The PDK used here is ASAP7 with modified .lib files: the timing, capacitance and power values were changed, while the .lef, .gds and wire RC files are unchanged. All results below are for the modified .lib, and differ from what the original PDK gives.

==> config.mk <==
export PLATFORM = asap7
export DESIGN_NAME = nco_hop_sequencer
export DESIGN_NICKNAME = d
export VERILOG_FILES = /design/src/rtl/nco_hop_sequencer.sv
export SDC_FILE = /design/constraint.sdc
export NUM_CORES = 1
export LEC_CHECK = 0
export BUFFER_PORTS_ARGS = -buffer_cell BUFx2_ASAP7_75t_R
export CAP_MARGIN = 25
export CORE_ASPECT_RATIO = 1.25
export CORE_MARGIN = 2
export CORE_UTILIZATION = 40
export CORNER = TC
export DETAILED_ROUTE_END_ITERATION = 10
export PLACE_DENSITY_LB_ADDON = 0.3
export SYNTH_ARGS = -nofsm -noshare
export SYNTH_HDL_FRONTEND = slang
export SYNTH_SLANG_ARGS = --single-unit
export TC_NLDM_LIB_FILES = /design/modified/asap7sc7p5t_AO_RVT_TT_nldm_211120.lib /design/modified/asap7sc7p5t_INVBUF_RVT_TT_nldm_220122.lib /design/modified/asap7sc7p5t_OA_RVT_TT_nldm_211120.lib /design/modified/asap7sc7p5t_SIMPLE_RVT_TT_nldm_211120.lib /design/modified/asap7sc7p5t_SEQ_RVT_TT_nldm_220123.lib
==> constraint.sdc <==
# times in ps, capacitances in fF
create_clock -name aclk -period 1260 [get_ports aclk]
set_input_delay 63 -clock aclk [delete_from_list [all_inputs] [get_ports aclk]]
set_output_delay 63 -clock aclk [all_outputs]
set_load 5 [all_outputs]
==> src/rtl/nco_hop_sequencer.sv <==
// nco_hop_sequencer: walks a table of NCO phase-step words, offering each one
// to the NCO over AXI-Stream and then holding it for that entry's dwell time.
// Runs single-shot or looped, and gates the NCO dither enable for the run.
module nco_hop_sequencer #(
    parameter  int WIDTH       = 32,
    parameter  int DEPTH       = 16,
    parameter  int DWELL_WIDTH = 24,
    localparam int IDX_W       = $clog2(DEPTH)
) (
    input  logic                   aclk,
    input  logic                   arst_n,
    input  logic                   cfg_wr_en,
    input  logic [IDX_W-1:0]       cfg_wr_addr,
    input  logic [WIDTH-1:0]       cfg_wr_step,
    input  logic [DWELL_WIDTH-1:0] cfg_wr_dwell,
    input  logic [IDX_W-1:0]       cfg_last_idx,
    input  logic                   cfg_loop,
    input  logic                   cfg_dither,
    input  logic                   start,
    input  logic                   stop,
    output logic [WIDTH-1:0]       m_axis_data_tdata,
    output logic                   m_axis_data_tvalid,
    input  logic                   m_axis_data_tready,
    output logic                   dither_enable,
    output logic                   busy,
    output logic [IDX_W-1:0]       cur_idx,
    output logic                   done
);

    typedef enum logic [1:0] {
        IDLE  = 2'd0,
        LOAD  = 2'd1,
        DWELL = 2'd2,
        DONE  = 2'd3
    } state_t;

    state_t                 state;
    state_t                 state_next;
    logic                   load_req;
    logic [IDX_W-1:0]       load_idx;
    logic [IDX_W-1:0]       idx;
    logic [IDX_W-1:0]       last_idx;
    logic                   loop_mode;
    logic                   dither_run;
    logic                   stop_pend;
    logic [DWELL_WIDTH-1:0] cnt;
    logic [WIDTH-1:0]       step_hold;
    logic [WIDTH-1:0]       step_mem  [DEPTH];
    logic [DWELL_WIDTH-1:0] dwell_mem [DEPTH];

    // Hop table storage; deliberately not reset so contents survive a reset.
    always_ff @(posedge aclk) begin
        if (cfg_wr_en) begin
            step_mem[cfg_wr_addr]  <= cfg_wr_step;
            dwell_mem[cfg_wr_addr] <= cfg_wr_dwell;
        end
    end

    // State register.
    always_ff @(posedge aclk) begin
        if (!arst_n) begin
            state <= IDLE;
        end else begin
            state <= state_next;
        end
    end

    // Next-state logic; load_req/load_idx select the entry to fetch into LOAD.
    always_comb begin
        state_next = state;
        load_req   = 1'b0;
        load_idx   = idx;
        case (state)
            IDLE: begin
                if (start && !stop) begin
                    state_next = LOAD;
                    load_req   = 1'b1;
                    load_idx   = '0;
                end
            end
            LOAD: begin
                if (m_axis_data_tready) begin
                    state_next = (stop || stop_pend) ? IDLE : DWELL;
                end
            end
            DWELL: begin
                if (stop) begin
                    state_next = IDLE;
                end else if (cnt <= DWELL_WIDTH'(1)) begin
                    if (idx != last_idx) begin
                        state_next = LOAD;
                        load_req   = 1'b1;
                        load_idx   = idx + IDX_W'(1);
                    end else if (loop_mode) begin
                        state_next = LOAD;
                        load_req   = 1'b1;
                        load_idx   = '0;
                    end else begin
                        state_next = DONE;
                    end
                end
            end
            DONE: begin
                state_next = IDLE;
            end
            default: begin
                state_next = IDLE;
            end
        endcase
    end

    // Run datapath: captured run config, active entry, dwell counter, pending stop.
    always_ff @(posedge aclk) begin
        if (!arst_n) begin
            idx        <= '0;
            last_idx   <= '0;
            loop_mode  <= 1'b0;
            dither_run <= 1'b0;
            stop_pend  <= 1'b0;
            cnt        <= '0;
            step_hold  <= '0;
        end else begin
            if (state == IDLE && start && !stop) begin
                last_idx   <= cfg_last_idx;
                loop_mode  <= cfg_loop;
                dither_run <= cfg_dither;
            end
            if (load_req) begin
                idx       <= load_idx;
                step_hold <= step_mem[load_idx];
                cnt       <= (dwell_mem[load_idx] == '0) ? DWELL_WIDTH'(1)
                                                         : dwell_mem[load_idx];
            end else if (state == DWELL) begin
                cnt <= cnt - DWELL_WIDTH'(1);
            end
            if (state_next != LOAD) begin
                stop_pend <= 1'b0;
            end else if (state == LOAD && stop) begin
                stop_pend <= 1'b1;
            end
        end
    end

    // Output decode; a stop arriving in DONE suppresses the done pulse.
    always_comb begin
        m_axis_data_tdata  = step_hold;
        m_axis_data_tvalid = (state == LOAD);
        busy               = (state != IDLE);
        dither_enable      = (state != IDLE) && dither_run;
        cur_idx            = idx;
        done               = (state == DONE) && !stop;
    end

endmodule

==> asap7_excerpts/config.mk <==
# From asap7/config.mk (excerpt)
# A value set with ?= is a default, which the design's own settings replace.
export DONT_USE_CELLS          = *x1p*_ASAP7* *xp*_ASAP7*
export DONT_USE_CELLS          += SDF* ICG*
export MIN_ROUTING_LAYER       ?= M2
export MIN_CLK_ROUTING_LAYER   ?= M4
export MAX_ROUTING_LAYER       ?= M7
==> asap7_excerpts/tech.lef <==
# From asap7/lef/asap7_tech_1x_201209.lef (excerpt)
LAYER M1
  TYPE ROUTING ;
  DIRECTION VERTICAL ;
  PITCH 0.036 ;
  WIDTH 0.018 ;
END M1
LAYER M2
  TYPE ROUTING ;
  DIRECTION HORIZONTAL ;
  WIDTH 0.018 ;
  PITCH 0.045 0.036 ;
END M2
LAYER M3
  TYPE ROUTING ;
  DIRECTION VERTICAL ;
  PITCH 0.036 ;
  WIDTH 0.018 ;
END M3
LAYER M4
  TYPE ROUTING ;
  DIRECTION HORIZONTAL ;
  PITCH 0.048 ;
  WIDTH 0.024 ;
END M4
LAYER M5
  TYPE ROUTING ;
  DIRECTION VERTICAL ;
  PITCH 0.048 ;
  WIDTH 0.024 ;
END M5
LAYER M6
  TYPE ROUTING ;
  DIRECTION HORIZONTAL ;
  PITCH 0.064 ;
  WIDTH 0.032 ;
END M6
LAYER M7
  TYPE ROUTING ;
  DIRECTION VERTICAL ;
  PITCH 0.064 ;
  WIDTH 0.032 ;
  TYPE ROUTING ;
  DIRECTION VERTICAL ;
END M7
# From asap7/lef/asap7sc7p5t_28_R_1x_220121a.lef (excerpt)
SITE asap7sc7p5t
  CLASS CORE ;
  SIZE 0.054 BY 0.270 ;
END asap7sc7p5t
==> asap7_excerpts/setRC.tcl <==
# From asap7/setRC.tcl (excerpt)
# kohm/um and fF/um, for estimates until the routed wires are extracted.
set_layer_rc -layer M2 -resistance 4.62311E-02 -capacitance 1.84542E-01
set_layer_rc -layer M3 -resistance 3.63251E-02 -capacitance 1.53955E-01
set_layer_rc -layer M4 -resistance 2.03083E-02 -capacitance 1.89434E-01
set_layer_rc -layer M5 -resistance 1.93005E-02 -capacitance 1.71593E-01
set_layer_rc -layer M6 -resistance 1.18619E-02 -capacitance 1.76146E-01
set_layer_rc -layer M7 -resistance 1.25311E-02 -capacitance 1.47030E-01
set_wire_rc -signal -resistance 3.23151E-02 -capacitance 1.73323E-01
set_wire_rc -clock -resistance 5.13971E-02 -capacitance 1.44549E-01
==> asap7_excerpts/modified/cells.lib <==
/* modified .lib (not the original values) */
/* An excerpt, not the whole library; the values are the modified ones that the flow read. Cells:
   for some kinds of gate, the type with the most instances after synthesis of run 1. It also covers
   part of the worst setup path after synthesis of run 1. Delay tables are given for some arcs of
   that path, cut to the rows and columns near its slews and loads. Where several tables fit an
   arc's edges, the slowest sets its delay; tables that set no delay on this path are left out.
   Further tables are examples, with their first few index points only. Units and nominal
   conditions, the same in each file, are given once. Other cells, attributes and tables are
   omitted. */
/* /design/modified/asap7sc7p5t_AO_RVT_TT_nldm_211120.lib (modified) */
library (asap7sc7p5t_AO_RVT_TT_nldm_211120) {
  delay_model : table_lookup;
  capacitive_load_unit (1,ff);
  leakage_power_unit : "1pW";
  time_unit : "1ps";
  voltage_unit : "1V";
  nom_voltage : 0.7;
  lu_table_template (delay_template_7x7_x1) {
    variable_1 : input_net_transition;
    variable_2 : total_output_net_capacitance;
  }
  power_lut_template (power_template_7x7_x1) {
    variable_1 : input_transition_time;
    variable_2 : total_output_net_capacitance;
  }
  cell (AO21x1_ASAP7_75t_R) {
    area : 0.08748;
    leakage_power () {
      value : 104.346;
    }
    pin (Y) {
      direction : output;
      function : "(A1 * A2) + (B)";
      internal_power () {
        related_pin : "B";
        when : "(!A1 * !A2)";
        rise_power (power_template_7x7_x1) {
          index_1 ("5, 10");
          index_2 ("0.72, 1.44, 2.88");
          values ( \
            "0.0919755, 0.0956647, 0.098685", \
            "0.0881899, 0.0916707, 0.094802" \
          );
        }
      }
    }
    pin (A1) {
      direction : input;
      capacitance : 0.544905;
    }
    pin (A2) {
      direction : input;
      capacitance : 0.55862;
    }
    pin (B) {
      direction : input;
      capacitance : 0.559322;
    }
  }
  cell (AO221x1_ASAP7_75t_R) {
    area : 0.1458;
    pin (Y) {
      direction : output;
      function : "(A1 * A2) + (B1 * B2) + (C)";
      timing () {
        related_pin : "B1";
        timing_sense : positive_unate;
        timing_type : combinational;
        when : "(A1 * !A2 * B2 * !C)";
        cell_fall (delay_template_7x7_x1) {
          index_1 ("20, 40, 80");
          index_2 ("0.72, 1.44, 2.88");
          values ( \
            "31.4195, 35.0685, 41.1152", \
            "37.3261, 41.0318, 47.0259", \
            "45.4302, 49.1951, 55.53" \
          );
        }
      }
    }
    pin (A1) {
      direction : input;
      capacitance : 0.462472;
    }
    pin (A2) {
      direction : input;
      capacitance : 0.428854;
    }
    pin (B1) {
      direction : input;
      capacitance : 0.507479;
    }
    pin (B2) {
      direction : input;
      capacitance : 0.475255;
    }
    pin (C) {
      direction : input;
      capacitance : 0.472025;
    }
  }
}
/* /design/modified/asap7sc7p5t_INVBUF_RVT_TT_nldm_220122.lib (modified) */
library (asap7sc7p5t_INVBUF_RVT_TT_nldm_211120) {
  lu_table_template (delay_template_7x7_x1) {
    variable_1 : input_net_transition;
    variable_2 : total_output_net_capacitance;
  }
  cell (BUFx2_ASAP7_75t_R) {
    area : 0.0729;
    leakage_power () {
      value : 68.213;
    }
    pin (Y) {
      direction : output;
      function : "A";
    }
    pin (A) {
      direction : input;
      capacitance : 0.373995;
    }
  }
  cell (BUFx3_ASAP7_75t_R) {
    area : 0.08748;
    pin (Y) {
      direction : output;
      function : "A";
      timing () {
        related_pin : "A";
        timing_sense : positive_unate;
        timing_type : combinational;
        cell_fall (delay_template_7x7_x1) {
          index_1 ("10, 20, 40");
          index_2 ("2.88, 5.76, 11.52, 23.04");
          values ( \
            "30.6439, 36.2422, 46.1843, 65.1035", \
            "36.1122, 41.6795, 51.3694, 70.2711", \
            "45.5308, 51.2827, 61.2618, 79.9853" \
          );
        }
      }
    }
    pin (A) {
      direction : input;
      capacitance : 0.440713;
    }
  }
  cell (INVx1_ASAP7_75t_R) {
    area : 0.04374;
    leakage_power () {
      value : 45.5313;
    }
    pin (Y) {
      direction : output;
      function : "!A";
    }
    pin (A) {
      direction : input;
      capacitance : 0.409152;
    }
  }
  cell (INVx3_ASAP7_75t_R) {
    area : 0.0729;
    pin (Y) {
      direction : output;
      function : "!A";
      timing () {
        related_pin : "A";
        timing_sense : negative_unate;
        timing_type : combinational;
        cell_fall (delay_template_7x7_x1) {
          index_1 ("5, 10, 20");
          index_2 ("5.76, 11.52, 23.04");
          values ( \
            "14.1635, 23.2767, 41.3704", \
            "16.6512, 25.783, 43.9167", \
            "21.7069, 31.0892, 48.9967" \
          );
        }
      }
    }
    pin (A) {
      direction : input;
      capacitance : 1.16613;
    }
  }
}
/* /design/modified/asap7sc7p5t_OA_RVT_TT_nldm_211120.lib (modified) */
library (asap7sc7p5t_OA_RVT_TT_nldm_211120) {
  lu_table_template (delay_template_7x7_x1) {
    variable_1 : input_net_transition;
    variable_2 : total_output_net_capacitance;
  }
  cell (OA211x2_ASAP7_75t_R) {
    area : 0.11664;
    leakage_power () {
      value : 99.821;
    }
    pin (Y) {
      direction : output;
      function : "(A1 * B * C) + (A2 * B * C)";
      timing () {
        related_pin : "A2";
        timing_sense : positive_unate;
        timing_type : combinational;
        cell_rise (delay_template_7x7_x1) {
          index_1 ("5, 10, 20");
          index_2 ("1.44, 2.88");
          values ( \
            "21.7772, 25.2865", \
            "22.9021, 26.4192", \
            "25.492, 29.0356" \
          );
        }
      }
    }
    pin (A1) {
      direction : input;
      capacitance : 0.473449;
    }
    pin (A2) {
      direction : input;
      capacitance : 0.501401;
    }
    pin (B) {
      direction : input;
      capacitance : 0.381998;
    }
    pin (C) {
      direction : input;
      capacitance : 0.39232;
    }
  }
}
/* /design/modified/asap7sc7p5t_SIMPLE_RVT_TT_nldm_211120.lib (modified) */
library (asap7sc7p5t_SIMPLE_RVT_TT_nldm_211120) {
  lu_table_template (delay_template_7x7_x1) {
    variable_1 : input_net_transition;
    variable_2 : total_output_net_capacitance;
  }
  power_lut_template (power_template_7x7_x1) {
    variable_1 : input_transition_time;
    variable_2 : total_output_net_capacitance;
  }
  cell (AND3x1_ASAP7_75t_R) {
    area : 0.08748;
    leakage_power () {
      value : 103.783;
    }
    pin (Y) {
      direction : output;
      function : "(A * B * C)";
      timing () {
        related_pin : "B";
        timing_sense : positive_unate;
        timing_type : combinational;
        cell_fall (delay_template_7x7_x1) {
          index_1 ("10, 20");
          index_2 ("0.72, 1.44");
          values ( \
            "12.7609, 14.8468", \
            "15.4115, 17.502" \
          );
        }
      }
    }
    pin (A) {
      direction : input;
      capacitance : 0.560267;
    }
    pin (B) {
      direction : input;
      capacitance : 0.525364;
    }
    pin (C) {
      direction : input;
      capacitance : 0.524675;
    }
  }
  cell (NAND2x1_ASAP7_75t_R) {
    area : 0.08748;
    leakage_power () {
      value : 87.5861;
    }
    pin (Y) {
      direction : output;
      function : "(!A) + (!B)";
      timing () {
        related_pin : "A";
        timing_sense : negative_unate;
        timing_type : combinational;
        cell_rise (delay_template_7x7_x1) {
          index_1 ("5, 10, 20");
          index_2 ("0.72, 1.44, 2.88");
          values ( \
            "10.1696, 13.0745, 18.7403", \
            "11.8506, 14.8509, 20.4979", \
            "15.4357, 18.3794, 24.0963" \
          );
        }
      }
    }
    pin (A) {
      direction : input;
      capacitance : 0.970379;
    }
    pin (B) {
      direction : input;
      capacitance : 0.970524;
    }
  }
  cell (NOR2x1_ASAP7_75t_R) {
    area : 0.08748;
    leakage_power () {
      value : 59.9058;
    }
    pin (Y) {
      direction : output;
      function : "(!A * !B)";
      timing () {
        related_pin : "A";
        timing_sense : negative_unate;
        timing_type : combinational;
        cell_rise (delay_template_7x7_x1) {
          index_1 ("5, 10");
          index_2 ("0.72, 1.44");
          values ( \
            "7.78677, 10.1407", \
            "9.04829, 11.4208" \
          );
        }
      }
      internal_power () {
        related_pin : "B";
        rise_power (power_template_7x7_x1) {
          index_1 ("5, 10");
          index_2 ("0.72, 1.44, 2.88");
          values ( \
            "0.19615, 0.199994, 0.202756", \
            "0.189931, 0.195846, 0.197487" \
          );
        }
      }
    }
    pin (A) {
      direction : input;
      capacitance : 0.741006;
    }
    pin (B) {
      direction : input;
      capacitance : 0.752713;
    }
  }
  cell (OR3x1_ASAP7_75t_R) {
    area : 0.08748;
    leakage_power () {
      value : 70.1384;
    }
    pin (Y) {
      direction : output;
      function : "(A) + (B) + (C)";
      timing () {
        related_pin : "C";
        timing_sense : positive_unate;
        timing_type : combinational;
        cell_fall (delay_template_7x7_x1) {
          index_1 ("20, 40");
          index_2 ("0.72, 1.44");
          values ( \
            "30.8509, 34.4068", \
            "34.5019, 38.0928" \
          );
        }
      }
    }
    pin (A) {
      direction : input;
      capacitance : 0.556018;
    }
    pin (B) {
      direction : input;
      capacitance : 0.519878;
    }
    pin (C) {
      direction : input;
      capacitance : 0.520147;
    }
  }
  cell (XNOR2x2_ASAP7_75t_R) {
    area : 0.16038;
    leakage_power () {
      value : 146.653;
    }
    pin (Y) {
      direction : output;
      function : "(A * B) + (!A * !B)";
      timing () {
        related_pin : "A";
        timing_sense : positive_unate;
        timing_type : combinational;
        when : "B";
        cell_rise (delay_template_7x7_x1) {
          index_1 ("5, 10, 20");
          index_2 ("1.44, 2.88");
          values ( \
            "20.5566, 24.0258", \
            "21.6404, 25.1092", \
            "23.7508, 27.2081" \
          );
        }
      }
    }
    pin (A) {
      direction : input;
      capacitance : 0.690585;
    }
    pin (B) {
      direction : input;
      capacitance : 0.667647;
    }
  }
}
/* /design/modified/asap7sc7p5t_SEQ_RVT_TT_nldm_220123.lib (modified) */
library (asap7sc7p5t_SEQ_RVT_TT_nldm_220123) {
  lu_table_template (delay_template_7x7) {
    variable_1 : input_net_transition;
    variable_2 : total_output_net_capacitance;
  }
  power_lut_template (passive_power_template_7x1) {
    variable_1 : input_transition_time;
  }
  cell (DFFHQNx1_ASAP7_75t_R) {
    area : 0.2916;
    leakage_power () {
      value : 156.221;
    }
    pin (QN) {
      direction : output;
      function : "IQN";
      timing () {
        related_pin : "CLK";
        timing_sense : non_unate;
        timing_type : rising_edge;
        cell_rise (delay_template_7x7) {
          index_1 ("5, 10");
          index_2 ("0.72, 1.44");
          values ( \
            "36.5708, 40.3716", \
            "37.9168, 41.722" \
          );
        }
      }
    }
    pin (CLK) {
      direction : input;
      capacitance : 0.337063;
      internal_power () {
        when : "(!D * !QN)";
        fall_power (passive_power_template_7x1) {
          index_1 ("5, 10");
          values ( \
            "0.682866, 0.678782" \
          );
        }
      }
    }
    pin (D) {
      direction : input;
      capacitance : 0.396764;
    }
    ff (IQN,IQNN) {
      clocked_on : "CLK";
      next_state : "!D";
    }
  }
}
(results with the modified .lib)
* Cells and area after synthesis of run 1, for the excerpt's cell types *
instances and area
  cell type                      number  total area (µm²)
  AO21x1                         1195    104.539
  DFFHQNx1                       965     281.394
  NOR2x1                         912     79.782
  BUFx2                          496     36.158
  AND3x1                         315     27.556
  OA211x2                        214     24.961
  OR3x1                          149     13.035
  INVx1                          122     5.336
  AO221x1                        70      10.206
  BUFx3                          52      4.549
  NAND2x1                        35      3.062
  XNOR2x2                        4       0.642
  INVx3                          1       0.073
  types not in the excerpt (28)  615     69.270
  all cells                      5145    660.561

* Worst setup path after synthesis of run 1, arc by arc *
Ideal clock, no wire load.

start of the path
  kind = register to register
  launch clock arrival = 0.0 ps

arcs
  cell type  timing arc  edge in and out  input transition (ps)  load capacitance (fF)  cell delay (ps)
  DFFHQNx1   CLK -> QN   rise -> rise     0.0                    0.84                   35.9
  BUFx6f     A -> Y      rise -> rise     14.9                   5.61                   30.3
  INVx3      A -> Y      rise -> fall     18.8                   6.03                   21.5
  OR3x1      C -> Y      fall -> fall     25.3                   0.48                   30.6
  OR5x1      E -> Y      fall -> fall     10.4                   0.44                   44.4
  BUFx3      A -> Y      fall -> fall     13.9                   3.15                   33.3
  AND3x1     B -> Y      fall -> fall     17.7                   0.84                   15.2
  BUFx6f     A -> Y      fall -> fall     7.2                    3.71                   25.8
  AO21x1     A2 -> Y     fall -> fall     13.3                   2.76                   29.6
  BUFx3      A -> Y      fall -> fall     23.5                   6.90                   45.3
  AO221x1    B1 -> Y     fall -> fall     30.0                   0.38                   32.6
  OA211x2    B -> Y      fall -> fall     10.4                   0.52                   29.2
  OR4x1      B -> Y      fall -> fall     10.6                   0.92                   36.3
  INVx1      A -> Y      fall -> rise     15.3                   0.50                   13.4
  OA211x2    A2 -> Y     rise -> rise     14.0                   0.53                   21.7
  OA21x2     A1 -> Y     rise -> rise     9.2                    0.40                   16.7

at the end point
  arrival = 461.7 ps
  required time = 1248.2 ps
  path slack = 786.5 ps

(results with the modified .lib)
==> impl_results.md, run 1 <==
- Routed WL per cell: just under 3 um
- ANT cells: 0
- Dominant cells by area after synthesis: DFFHQNx1 (43%), AO21x1 (16%), NOR2x1 (12%)
- Critical path startpoint category: register
- Largest net degree at the start of global routing: ~120
- CTS clk-pin slew, worst paths: about 21 ps
- Area share of fa/ha/maj cells after synthesis: 0%
- Syn Area/Cell: approximately 0.13 um2
- CTS root buf: BUFx16f
- Complex-gate fraction of the synthesized area: approximately a quarter
- Most frequent cells in the layout: AO21x1 (1194), DFFHQNx1 (965), NOR2x1 (912)
- TNS Setup: 0 ps
- CTS Buf Count: 58
- Drt total wl: about 16000 um
- Post-CTS resize count: 0
- Switching part of the total: roughly a fifth
- Net Switching: around 600 uW
- Max Cap Viol: 0
- Main combinational cell family by area after synthesis: compound AO/OA/AOI/OAI gates
- Setup Buffers After CTS: 0
- Vias/cell: approximately 8.3
- Mapped Area: between 600 and 700 um2
- Worst min-delay path class: in2reg
- Hold Fails Final Rpt: 0
- Commonest non-fill, non-tap cell in the layout: AO21x1
- Final Wtd Congestion: 0.581
- Worst slew margin: 11.5%
- Ratio of cells with drive above 1 in the final layout: 19.9%
- Gate power share: between 15 and 20%
- Area Growth Syn to Fin: 3.16%
- First-pass GRT wire length: 23100 um
- Arrival time worst endpoint: 920 ps
- All-layer global routing usage: 9.13%
- Sequential-to-total area share from yosys stat: between 40 and 50%
- Vias: around 45000
- Worst Path Max Fanout: between 80 and 90
- Total Power: 3.10 mW
- Endpoint kind of the worst setup timing path: register
- Drt drc: 0
- Routed length on M4: about 1200 um
- First drt pass iteration count: 6
- Synth Net Count: ~5200
- DP HPWL: roughly 8500 um
- Top-level port count: 112
- Die W: between 40 and 50 um
- Fmax: about 1300 MHz
- Clk buf depth: 3
- CTS sink cnt: 965
- Clock share of power: 28.5%
- Fin crit period: between 700 and 800 ps
- Synth top area share: 42.6%
- GR Overflow Total: 0
- H-Tree Depth: 2
- Max-slew violation count: 0
- Vias in the first global route: slightly below 40000
- RSZ-0062 raised after global routing: false
- Clock Latency Late Sink: 136 ps
- M3 routed WL: just under 8000 um
- Routed Antenna Nets: 0
- Port Buffers: roughly 110
- Maximum VDD drop: 1690 uV
- DIE HEIGHT: between 40 and 50 um
- XOR/XNOR Fraction of Synth Area: 0.194%
- Final Cycle Share: about 63%
- CTS tree: built
- Std cell rows: between 150 and 200
- Slew @ Worst Pin: approximately 280 ps
- Status: finished clean
- Leak: roughly 420 nW
- Simple-gate share of the synthesized area: 24.1%
- Worst EP required: around 1400 ps
- #FFs+latches synth: 965
- Post-Synthesis Cells: 5145
- Layout Nets: 4951
- Die Area: ~2000 um2
- Setup violators final: 0
- Synth cell types: between 40 and 50
- Sequential Power Share: between 50% and 60%
- P per Cell Area: between 4000 and 5000 nW/um2
- Initial drt markers: 932
- Core Area: ~1600 um2
- Yosys warnings: 1
- Worst clock skew: approximately 12 ps
- Initial Util: roughly two fifths
- Power Internal: roughly 2.5 mW
- WS Path Type: reg2reg
- DRT M2 WL: 6320 um
- Cell taking the most area after synthesis: DFFHQNx1
sequential cells by signal, summed over array words and instances (netlist names):
name	cells
m_axis_data_tdata	32
state	2
loop_mode	1
step_mem	512
dither_run	1
stop_pend	1
last_idx	4
dwell_mem	384
cnt	24
cur_idx	4
critical path: stages (launching register included):
cell and delay [ps]:
DFFHQNx1 41, BUFx6f 53, XNOR2x2 46, AND4x1 19, OR5x1 43, BUFx6f 47
NAND3x1 57, BUFx6f 98, BUFx6f 117, AO221x1 52, OA211x2 23, OR3x1 20
OA211x2 24, AND5x1 31, AND4x1 25, OA21x2 18
power by group through the flow:
stage	Clock, mW	Sequential, mW	Combinational (mW)
after detailed placement	0	1.66	0.592
final	0.881	1.61	0.602
after global routing	0.914	1.63	0.634
after floorplan	0	1.64	0.557
after global placement	0	1.66	0.589
after CTS	0.887	1.61	0.601
cell usage after synthesis, drive strengths merged:
master and count:
AOI21 18, BUF 568, XOR2 4, AND2 226, AOI22 1, AND4 41
AND5 5, AOI221 15, AO31 26, OA31 1, NOR2 912, OA21 44
OR5 4, OAI21 28, NAND3 4, NOR3 2, NAND2 36, AOI211 42
AO32 3, OA211 214, OR3 150, DFFHQN 965, OR4 10, AO221 70
OR2 97, XNOR2 4, AO22 2, INV 124, AND3 315, OAI22 5
OA33 6, AO21 1195, AO33 8
logic make-up (layout without fill, tap and decap cells):
family / Yosys count / in the layout
AO/OA/AOI/OAI: 1678 / 1678
XOR/XNOR: 8 / 8
buffers and inverters: 692 / 468
flip-flops: 965 / 965
AND/OR/NAND/NOR: 1802 / 1802
path summary, 6_finish.rpt:
check / to / cells after the start / from / slack [ps]
setup reg to reg: cnt[0]$_SDFFE_PN0P_ / 15 / cur_idx[1]$_SDFFE_PN0P_ / 460
setup / recovery: cnt[0]$_SDFFE_PN0P_ / 15 / cur_idx[1]$_SDFFE_PN0P_ / 460
hold / removal: last_idx[2]$_SDFFE_PN0P_ / 4 / cfg_last_idx[2] / 19
hold reg to reg: m_axis_data_tdata[5]$_SDFFE_PN0P_ / 1 / m_axis_data_tdata[5]$_SDFFE_PN0P_ / 46
through the flow:
| step | setup WS (ps) | hold WS [ps] | std cells | util [%] | instance area, um2 |
|---|---|---|---|---|---|
| floorplan | 786 | 44.8 | 5145 | - | 661 |
| global placement | 477 | 46.4 | 5164 | 39.5 | 646 |
| detailed placement | 471 | 46.2 | 5164 | 39.5 | 646 |
| CTS | 478 | 1.95 | 5339 | 41.6 | 681 |
| global route | 452 | 7.72 | 5339 | 41.6 | 681 |
| finish | 460 | 18.6 | 5339 | 41.6 | 681 |
repair_timing:
action	CTS	global route
hold endpoints to repair	905	0
hold buffers	73	0
setup endpoints to repair	0	0
layout make-up:
class	count	area (um2)
clock buffer	77	27.7
multi-input combinational	3488	330
fill	7722	955
inverter	124	5.50
clock inverter	25	2.55
timing repair buffer	242	21.9
sequential	965	281
tap	418	12.2
layer usage:
layer	share of wire (%)	up-vias	track usage [%]
M2	40	25100	21.7
M3	50	2176	19.5
M4	7.8	209	1.44
M6	0.0063	0	0
M5	2.1	6	1.38
M1	-	17000	-
M7	0	-	0
Note: power is estimated with default switching activity, not from simulation.
==> run 2, diff against run 1 <==
==> constraint.sdc (replaced) <==
# times in ps, capacitances in fF
create_clock -name aclk -period 780 [get_ports aclk]
set_input_delay 39 -clock aclk [delete_from_list [all_inputs] [get_ports aclk]]
set_output_delay 39 -clock aclk [all_outputs]
set_load 5 [all_outputs]
(results with the modified .lib)
==> run 2 against run 1 <==
Net effect: worst hold slack hardly changed; non-clock buffer count is 95 higher; the run now ends with slew limit unresolved; critical path type unchanged; critical path depth is 2 lower; combinational power is 63% higher; worst setup slack worse by 290 ps; register-to-register slack worse by 290 ps; sequential power is 62% higher; power is 66% higher; clock skew is 0.54 ps lower.
==> impl_results.md, run 2 (synthesis gave the netlist of run 1 again) <==
- Reg-to-reg startpoint: state[0]$_SDFF_PN0_
- Hold Fails Final Rpt: 0 (unchanged)
- CTS sink cnt: 965 (unchanged)
- Drt drc: 0 (unchanged)
- DP HPWL: 8630 um (+1.7%)
- Worst clock skew: 11.4 ps (-0.541 ps)
- Die W: 40.3 um (unchanged)
- Worst slew margin: -4.86% (-16 points)
- Commonest non-fill, non-tap cell in the layout: AO21x1
- Cell depth of the worst flop-to-flop path: 13 (-2)
- P per Cell Area: 7400 nW/um2 (+63%)
- Initial Util: 40.4% (unchanged)
- Worst path slowest cell: BUFx6f
- Drt total wl: 15900 um (+0.77%)
- CTS tree: built
- Die Area: 1990 um2 (unchanged)
- CTS Buf Count: 59 (+1.7%)
- CTS root buf: BUFx16f
- R2R Setup Slk: 169 ps (-292 ps)
- Port Buffers: 111 (unchanged)
- Final Cycle Share: 78.4% (+15 points)
- WP buf/inv: 4 (unchanged)
- Worst Path Max Fanout: 82 (-1.2%)
- Final Util: 42.4% (+0.72 points)
- Endpoint kind of the worst setup timing path: register
- All-layer global routing usage: 9.24% (+0.11 points)
- Post-CTS resize count: 0 (unchanged)
- Top-level port count: 112 (unchanged)
- HP Start: cfg_wr_addr[1]
- DIE HEIGHT: 49.4 um (unchanged)
- CP peak stage delay: 88 ps (-29 ps)
- Area Growth Syn to Fin: 4.93%
- Max-slew violation count: 33 (+33)
- DRT M2 WL: 6450 um (+2.0%)
- Vias/cell: 8.27 (-0.88%)
- Arrival time worst endpoint: 733 ps (-188 ps)
- Most frequent cells in the layout: AO21x1 (1194), DFFHQNx1 (965), NOR2x1 (912)
- Leak: 425 nW (+2.1%)
- Max Cap Viol: 0 (unchanged)
- Layout Nets: 5047 (+1.9%)
- Std cell rows: 167 (unchanged)
- Maximum VDD drop: 2840 uV (+68%)
- Routed Antenna Nets: 0 (unchanged)
- Fmax: 1640 MHz (+31%)
- First-pass GRT wire length: 23500 um (+1.6%)
- Core Area: 1640 um2 (unchanged)
- M3 routed WL: 7950 um (+0.57%)
- Fin crit period: 611 ps (-188 ps)
- WS Path Type: reg2reg
- Initial drt markers: 1290 (+38%)
- PnR worst setup slack: 169 ps (-292 ps)
- Clock Latency Late Sink: 135 ps (about the same)
- Critical path startpoint category: register
- Vias in the first global route: 39800 (+1.7%)
- Vias: 45000 (+1.1%)
- Routed length on M4: 1220 um (-1.9%)
- CTS clk-pin slew, worst paths: 21 ps (about the same)
- Largest Register: step_mem
- Worst min-delay path class: in2reg
- H-Tree Depth: 2 (unchanged)
- Largest net degree at the start of global routing: 118 (+1.7%)
- GR Overflow Total: 0 (unchanged)
- Setup violators final: 0 (unchanged)
- Hold EP: dwell_mem[2][11]$_DFFE_PP_
- FF-to-FF End: cnt[14]$_SDFFE_PN0P_
- First drt pass iteration count: 5 (-1)
- Failing checks: slew limit
- Design Area, Final: 693 um2 (+1.7%)
- ANT cells: 0 (unchanged)
- Fillers: 7865 (+1.9%)
- Total Power: 5.13 mW (+66%)
- Worst EP required: 901 ps (-479 ps)
- Delay-heaviest family, CP: buffers and inverters
- Routed WL per cell: 2.93 um (-1.2%)
- TNS Setup: 0 ps (unchanged)
- Slew @ Worst Pin: 336 ps (+52.5 ps)
- Placed cell areas: 648 um2 (+0.36%)
- CP cell instances: INVx1 -> OR3x1 -> OR5x1 -> AND3x1 -> BUFx6f -> BUFx6f -> AND2x2 -> AO221x1 -> OA211x2 -> OR4x1 -> INVx1 -> OA211x2 -> OA21x2
- Status: finished with violations
- Hold Crit Depth: 6 (+2)
- Ratio of cells with drive above 1 in the final layout: 21.6% (+1.7 points)
- Number of flip-flops in the largest register: 512 (unchanged)
- Place WS: 185 ps (-286 ps)
- RSZ-0062 raised after global routing: false
- Final Wtd Congestion: 0.556 (-4.3%)
- Clk buf depth: 3 (unchanged)
run 2: routing by layer:
layer | vias to the layer above | track usage [%] | part of all wire (%)
M4 | 220 | 1.26 | 7.6
M1 | 17200 | - | -
M5 | 2 | 1.32 | 2.0
M3 | 2205 | 19.6 | 50
M7 | - | 0 | 0
M2 | 25400 | 22.3 | 40
M6 | 0 | 0 | 0
run 2: cell type report:
| type | instances | area, um2 | area share [%] |
|---|---|---|---|
| clock buffer | 89 | 30.9 | 4.46 |
| inverter | 124 | 5.50 | 0.793 |
| clock inverter | 23 | 2.90 | 0.419 |
| timing repair buffer | 337 | 30.0 | 4.32 |
| multi-input combinational | 3488 | 330 | 47.6 |
| tap | 418 | 12.2 | 1.76 |
| sequential | 965 | 281 | 40.6 |
run 2: report_power, final:
part,internal [mW],total [mW],switching [mW],leakage [nW]
logic,0.629,0.980,0.351,247
registers,2.41,2.61,0.201,151
clock network,1.11,1.54,0.431,27.0
total,4.15,5.13,0.983,425
run 2: timing repair:
item                                   in CTS  in global routing
setup buffers                               0                  0
hold buffers                              152                  0
endpoints found under the hold margin     930                  0
run 2: how the worst max path moves through the flow:
stage,depth (start not counted),start,end
6_report,13,state[0]$_SDFF_PN0_,cnt[14]$_SDFFE_PN0P_
3_5_place_dp,13,state[0]$_SDFF_PN0_,cnt[14]$_SDFFE_PN0P_
4_1_cts,13,state[0]$_SDFF_PN0_,cnt[14]$_SDFFE_PN0P_
5_1_grt,13,state[0]$_SDFF_PN0_,cnt[14]$_SDFFE_PN0P_
3_3_place_gp,13,state[0]$_SDFF_PN0_,cnt[14]$_SDFFE_PN0P_
2_1_floorplan,15,cur_idx[0]$_SDFFE_PN0P_,cnt[14]$_SDFFE_PN0P_
run 2: worst min-delay path, stage by stage:
cell and delay, ps:
BUFx2 23, BUFx2 35, AND3x1 21, NAND2x1 22, NAND2x1 10, OA21x2 13
run 2: metrics by stage:
stage / hold slack (ps) / cells
after floorplan: 44.8 / 5145
after global placement: 46.4 / 5180
after detailed placement: 46.5 / 5180
after CTS: 0.747 / 5444
after global routing: 9.44 / 5444
final: 18.6 / 5444
==> run 3, diff against run 2 <==
--- a/config.mk
+++ b/config.mk
@@ -5,6 +5,7 @@
 export SDC_FILE = /design/constraint.sdc
 export NUM_CORES = 1
 export LEC_CHECK = 0
+export ABC_AREA = 1
 export BUFFER_PORTS_ARGS = -buffer_cell BUFx2_ASAP7_75t_R
 export CAP_MARGIN = 25
 export CORE_ASPECT_RATIO = 1.25
==> constraint.sdc (replaced) <==
# times in ps, capacitances in fF
create_clock -name aclk -period 590 [get_ports aclk]
set_input_delay 29.5 -clock aclk [delete_from_list [all_inputs] [get_ports aclk]]
set_output_delay 29.5 -clock aclk [all_outputs]
set_load 5 [all_outputs]
(results with the modified .lib)
==> run 3 against run 2 <==
Net effect: the run still ends with slew limit unresolved; combinational power increased by 23%; sequential share of layout area is 1.2 points lower; critical path depth increased by 2; worst setup slack worse by 120 ps; cell count grew 7.1%; flip-flop and latch count unchanged; clock power rose by 29%; wire length decreased by 0.13%; synthesized cell count rose by 4.3%; via count about the same; clock-buffer cell count fell by 5; largest power group unchanged.
==> impl_results.md, run 3 <==
- Die Area: 2020 um2 (+1.2%)
- Final Util: 43.1% (+0.73 points)
- All-layer global routing usage: 9.15% (-0.087 points)
- Synth Net Count: 5438 (+4.2%)
- Endpoint kind of the worst setup timing path: register
- Slew @ Worst Pin: 354 ps (+18.6 ps)
- ANT cells: 0 (unchanged)
- R2R Setup Slk: 53 ps (-116 ps)
- Worst min-delay path class: in2reg
- Hold Fails Final Rpt: 0 (unchanged)
- Die W: 40.6 um (+0.58%)
- Arrival time worst endpoint: 656 ps (-76 ps)
- Vias/cell: 7.71 (-6.7%)
- H-Tree Depth: 2 (unchanged)
- Area Growth Syn to Fin: 6.64%
- Vias in the first global route: 40100 (+0.78%)
- Dominant cells by area after synthesis: DFFHQNx1 (42%), AO21x1 (17%), NOR2x1 (12%)
- Clock Latency Late Sink: 136 ps (about the same)
- Maximum VDD drop: 3550 uV (+25%)
- Worst EP required: 709 ps (-192 ps)
- Drt drc: 0 (unchanged)
- Top-level port count: 112 (unchanged)
- Layout Nets: 5435 (+7.7%)
- Worst clock skew: 12.3 ps (+0.939 ps)
- Synth cell types: 32 (-22%)
- Cell taking the most area after synthesis: DFFHQNx1
- Core Area: 1660 um2 (+1.2%)
- Post-Synthesis Cells: 5366 (+4.3%)
- Worst slew margin: -10.7% (-5.8 points)
- Port Buffers: 111 (unchanged)
- Most numerous cell in the Yosys netlist: AO21x1
- Initial drt markers: 964 (-25%)
- Top cells by count, synth: AO21x1 (1303), DFFHQNx1 (965), NOR2x1 (906), BUFx2 (415), NAND2x1 (326)
- Fin crit period: 537 ps (-74.0 ps)
- GR Overflow Total: 0 (unchanged)
- First drt pass iteration count: 4 (-1)
- Initial Util: 40.4% (+0.042 points)
- Leak: 447 nW (+5.3%)
- Commonest non-fill, non-tap cell in the layout: AO21x1
- DIE HEIGHT: 49.7 um (+0.60%)
- Ratio of cells with drive above 1 in the final layout: 17.9% (-3.7 points)
- Total Power: 6.59 mW (+28%)
- RSZ-0062 raised after global routing: false
- Final Wtd Congestion: 0.557 (+0.16%)
- Fillers: 8181 (+4.0%)
- CTS root buf: BUFx16f
- Failing checks: slew limit
- Std cell rows: 168 (+0.60%)
- Async set-or-reset flop fraction in the synthesized netlist: 0% (unchanged)
- #FFs+latches synth: 965 (unchanged)
- Mapped Area: 669 um2 (+1.3%)
- Max-slew violation count: 62 (+88%)
- Critical path startpoint category: register
- Setup violators final: 0 (unchanged)
- DP HPWL: 9300 um (+7.8%)
- CTS clk-pin slew, worst paths: 21 ps (about the same)
- Sequential-to-total area share from yosys stat: 42.1% (-0.55 points)
- Vias: 45000 (-0.062%)
- Largest net degree at the start of global routing: 104 (-12%)
- Drt total wl: 15900 um (-0.13%)
- TNS Setup: 0 ps (unchanged)
- Synth top area share: 42.1% (-0.55 points)
- Final hold slack: 13.5 ps (-5.12 ps)
- Cells after DPL: 5501 (+6.2%)
- Max Cap Viol: 0 (unchanged)
- P per Cell Area: 9230 nW/um2 (+25%)
- CTS Buf Count: 58 (-1.7%)
- Fmax: 1860 MHz (+14%)
- First-pass GRT wire length: 23600 um (+0.46%)
- Final Cycle Share: 91.1% (+13 points)
- Syn Area/Cell: 0.125 um2 (-2.9%)
- Routed WL per cell: 2.73 um (-6.8%)
- Worst Path Max Fanout: 103 (+26%)
- Number of flip-flops in the largest register: 512 (unchanged)
- WS Path Type: reg2reg
- Status: finished with violations
- CTS tree: built
- Top FF cell, synth: DFFHQNx1
- Largest Register: step_mem
- Fin cells: 5833 (+7.1%)
- Most frequent cells in the layout: AO21x1 (1302), DFFHQNx1 (965), NOR2x1 (906)
- Routed Antenna Nets: 0 (unchanged)
- Clk buf depth: 3 (unchanged)
- CTS sink cnt: 965 (unchanged)
- Post-CTS resize count: 0 (unchanged)
- Yosys warnings: 1 (unchanged)
run 3: cell types whose count changed in the layout (fill, tap and decap cells not counted), moves of 90 or more:
cell,change
OA21x2,+183
OAI21x1,+211
AO21x1,+108
AND2x2,-90
INVx1,+145
OA211x2,-207
OR2x2,-96
NAND2x1,+291
run 3: per-layer routing:
layer	up-vias	wire, um	GRT usage [%]
M2	25200	6370	21.7
M3	1948	8060	19.7
M7	-	0	0
M6	0	0	0
M5	0	334	1.38
M4	217	1140	1.33
M1	17600	-	-
run 3: cell type report:
type                            instances  area (um2)  area share, %
Clock inverter                         25        3.11          0.435
Sequential cell                       965         281           39.4
Clock buffer                           84        29.7           4.16
Tap cell                              421        12.3           1.72
Multi-Input combinational cell       3606         333           46.6
Timing Repair Buffer                  456        42.1           5.90
Inverter                              276        12.3           1.72
run 3: per-stage QoR:
step	setup WS (ps)	area [um2]
finish	52.7	714
CTS	76.6	714
detailed placement	46.0	665
floorplan	181	669
global placement	44.6	665
global route	48.1	714
run 3: cell families (layout without fill, tap and decap cells):
logic type	count (synthesis)	count (layout)	share of synthesized area [%]
AOI/OAI and AO/OA	1816	1816	25.5
DFF	965	965	42.1
and+or+nand+nor	1771	1771	23.7
buffers and inverters	795	841	8.23
xor gates and xnor gates	19	19	0.460
run 3: repair_timing:
item / in CTS / in global routing
hold buffers: 223 / 0
hold endpoints to repair: 921 / 0
endpoints found under the setup margin: 0 / 0
setup buffers: 0 / 0
run 3: critical path, cell delays in order (launching register included):
cell	delay, ps
DFFHQNx1	53
NAND2x1	28
NOR2x1	15
NAND2x1	16
NOR2x1	18
NAND3x1	25
NOR3x1	15
NOR2x1	10
OAI21x1	24
BUFx6f	63
AO21x1	64
AO21x1	25
AND3x1	14
OR3x1	28
AND3x1	16
NOR2x1	9
run 3: path summary, 6_finish.rpt:
kind / from / endpoint / cells past startpoint
worst max-delay path: cnt[12]$_SDFFE_PN0P_ / m_axis_data_tdata[7]$_SDFFE_PN0P_ / 15
worst max register to register: cnt[12]$_SDFFE_PN0P_ / m_axis_data_tdata[7]$_SDFFE_PN0P_ / 15
worst min-delay path: cfg_wr_dwell[10] / dwell_mem[8][10]$_DFFE_PP_ / 6
worst min register to register: step_mem[12][2]$_DFFE_PP_ / step_mem[12][2]$_DFFE_PP_ / 2
run 3: where the power goes:
group          internal [mW]  switching [mW]
logic                  0.740           0.465
clock network           1.42           0.568
registers               3.14           0.258
total                   5.30            1.29
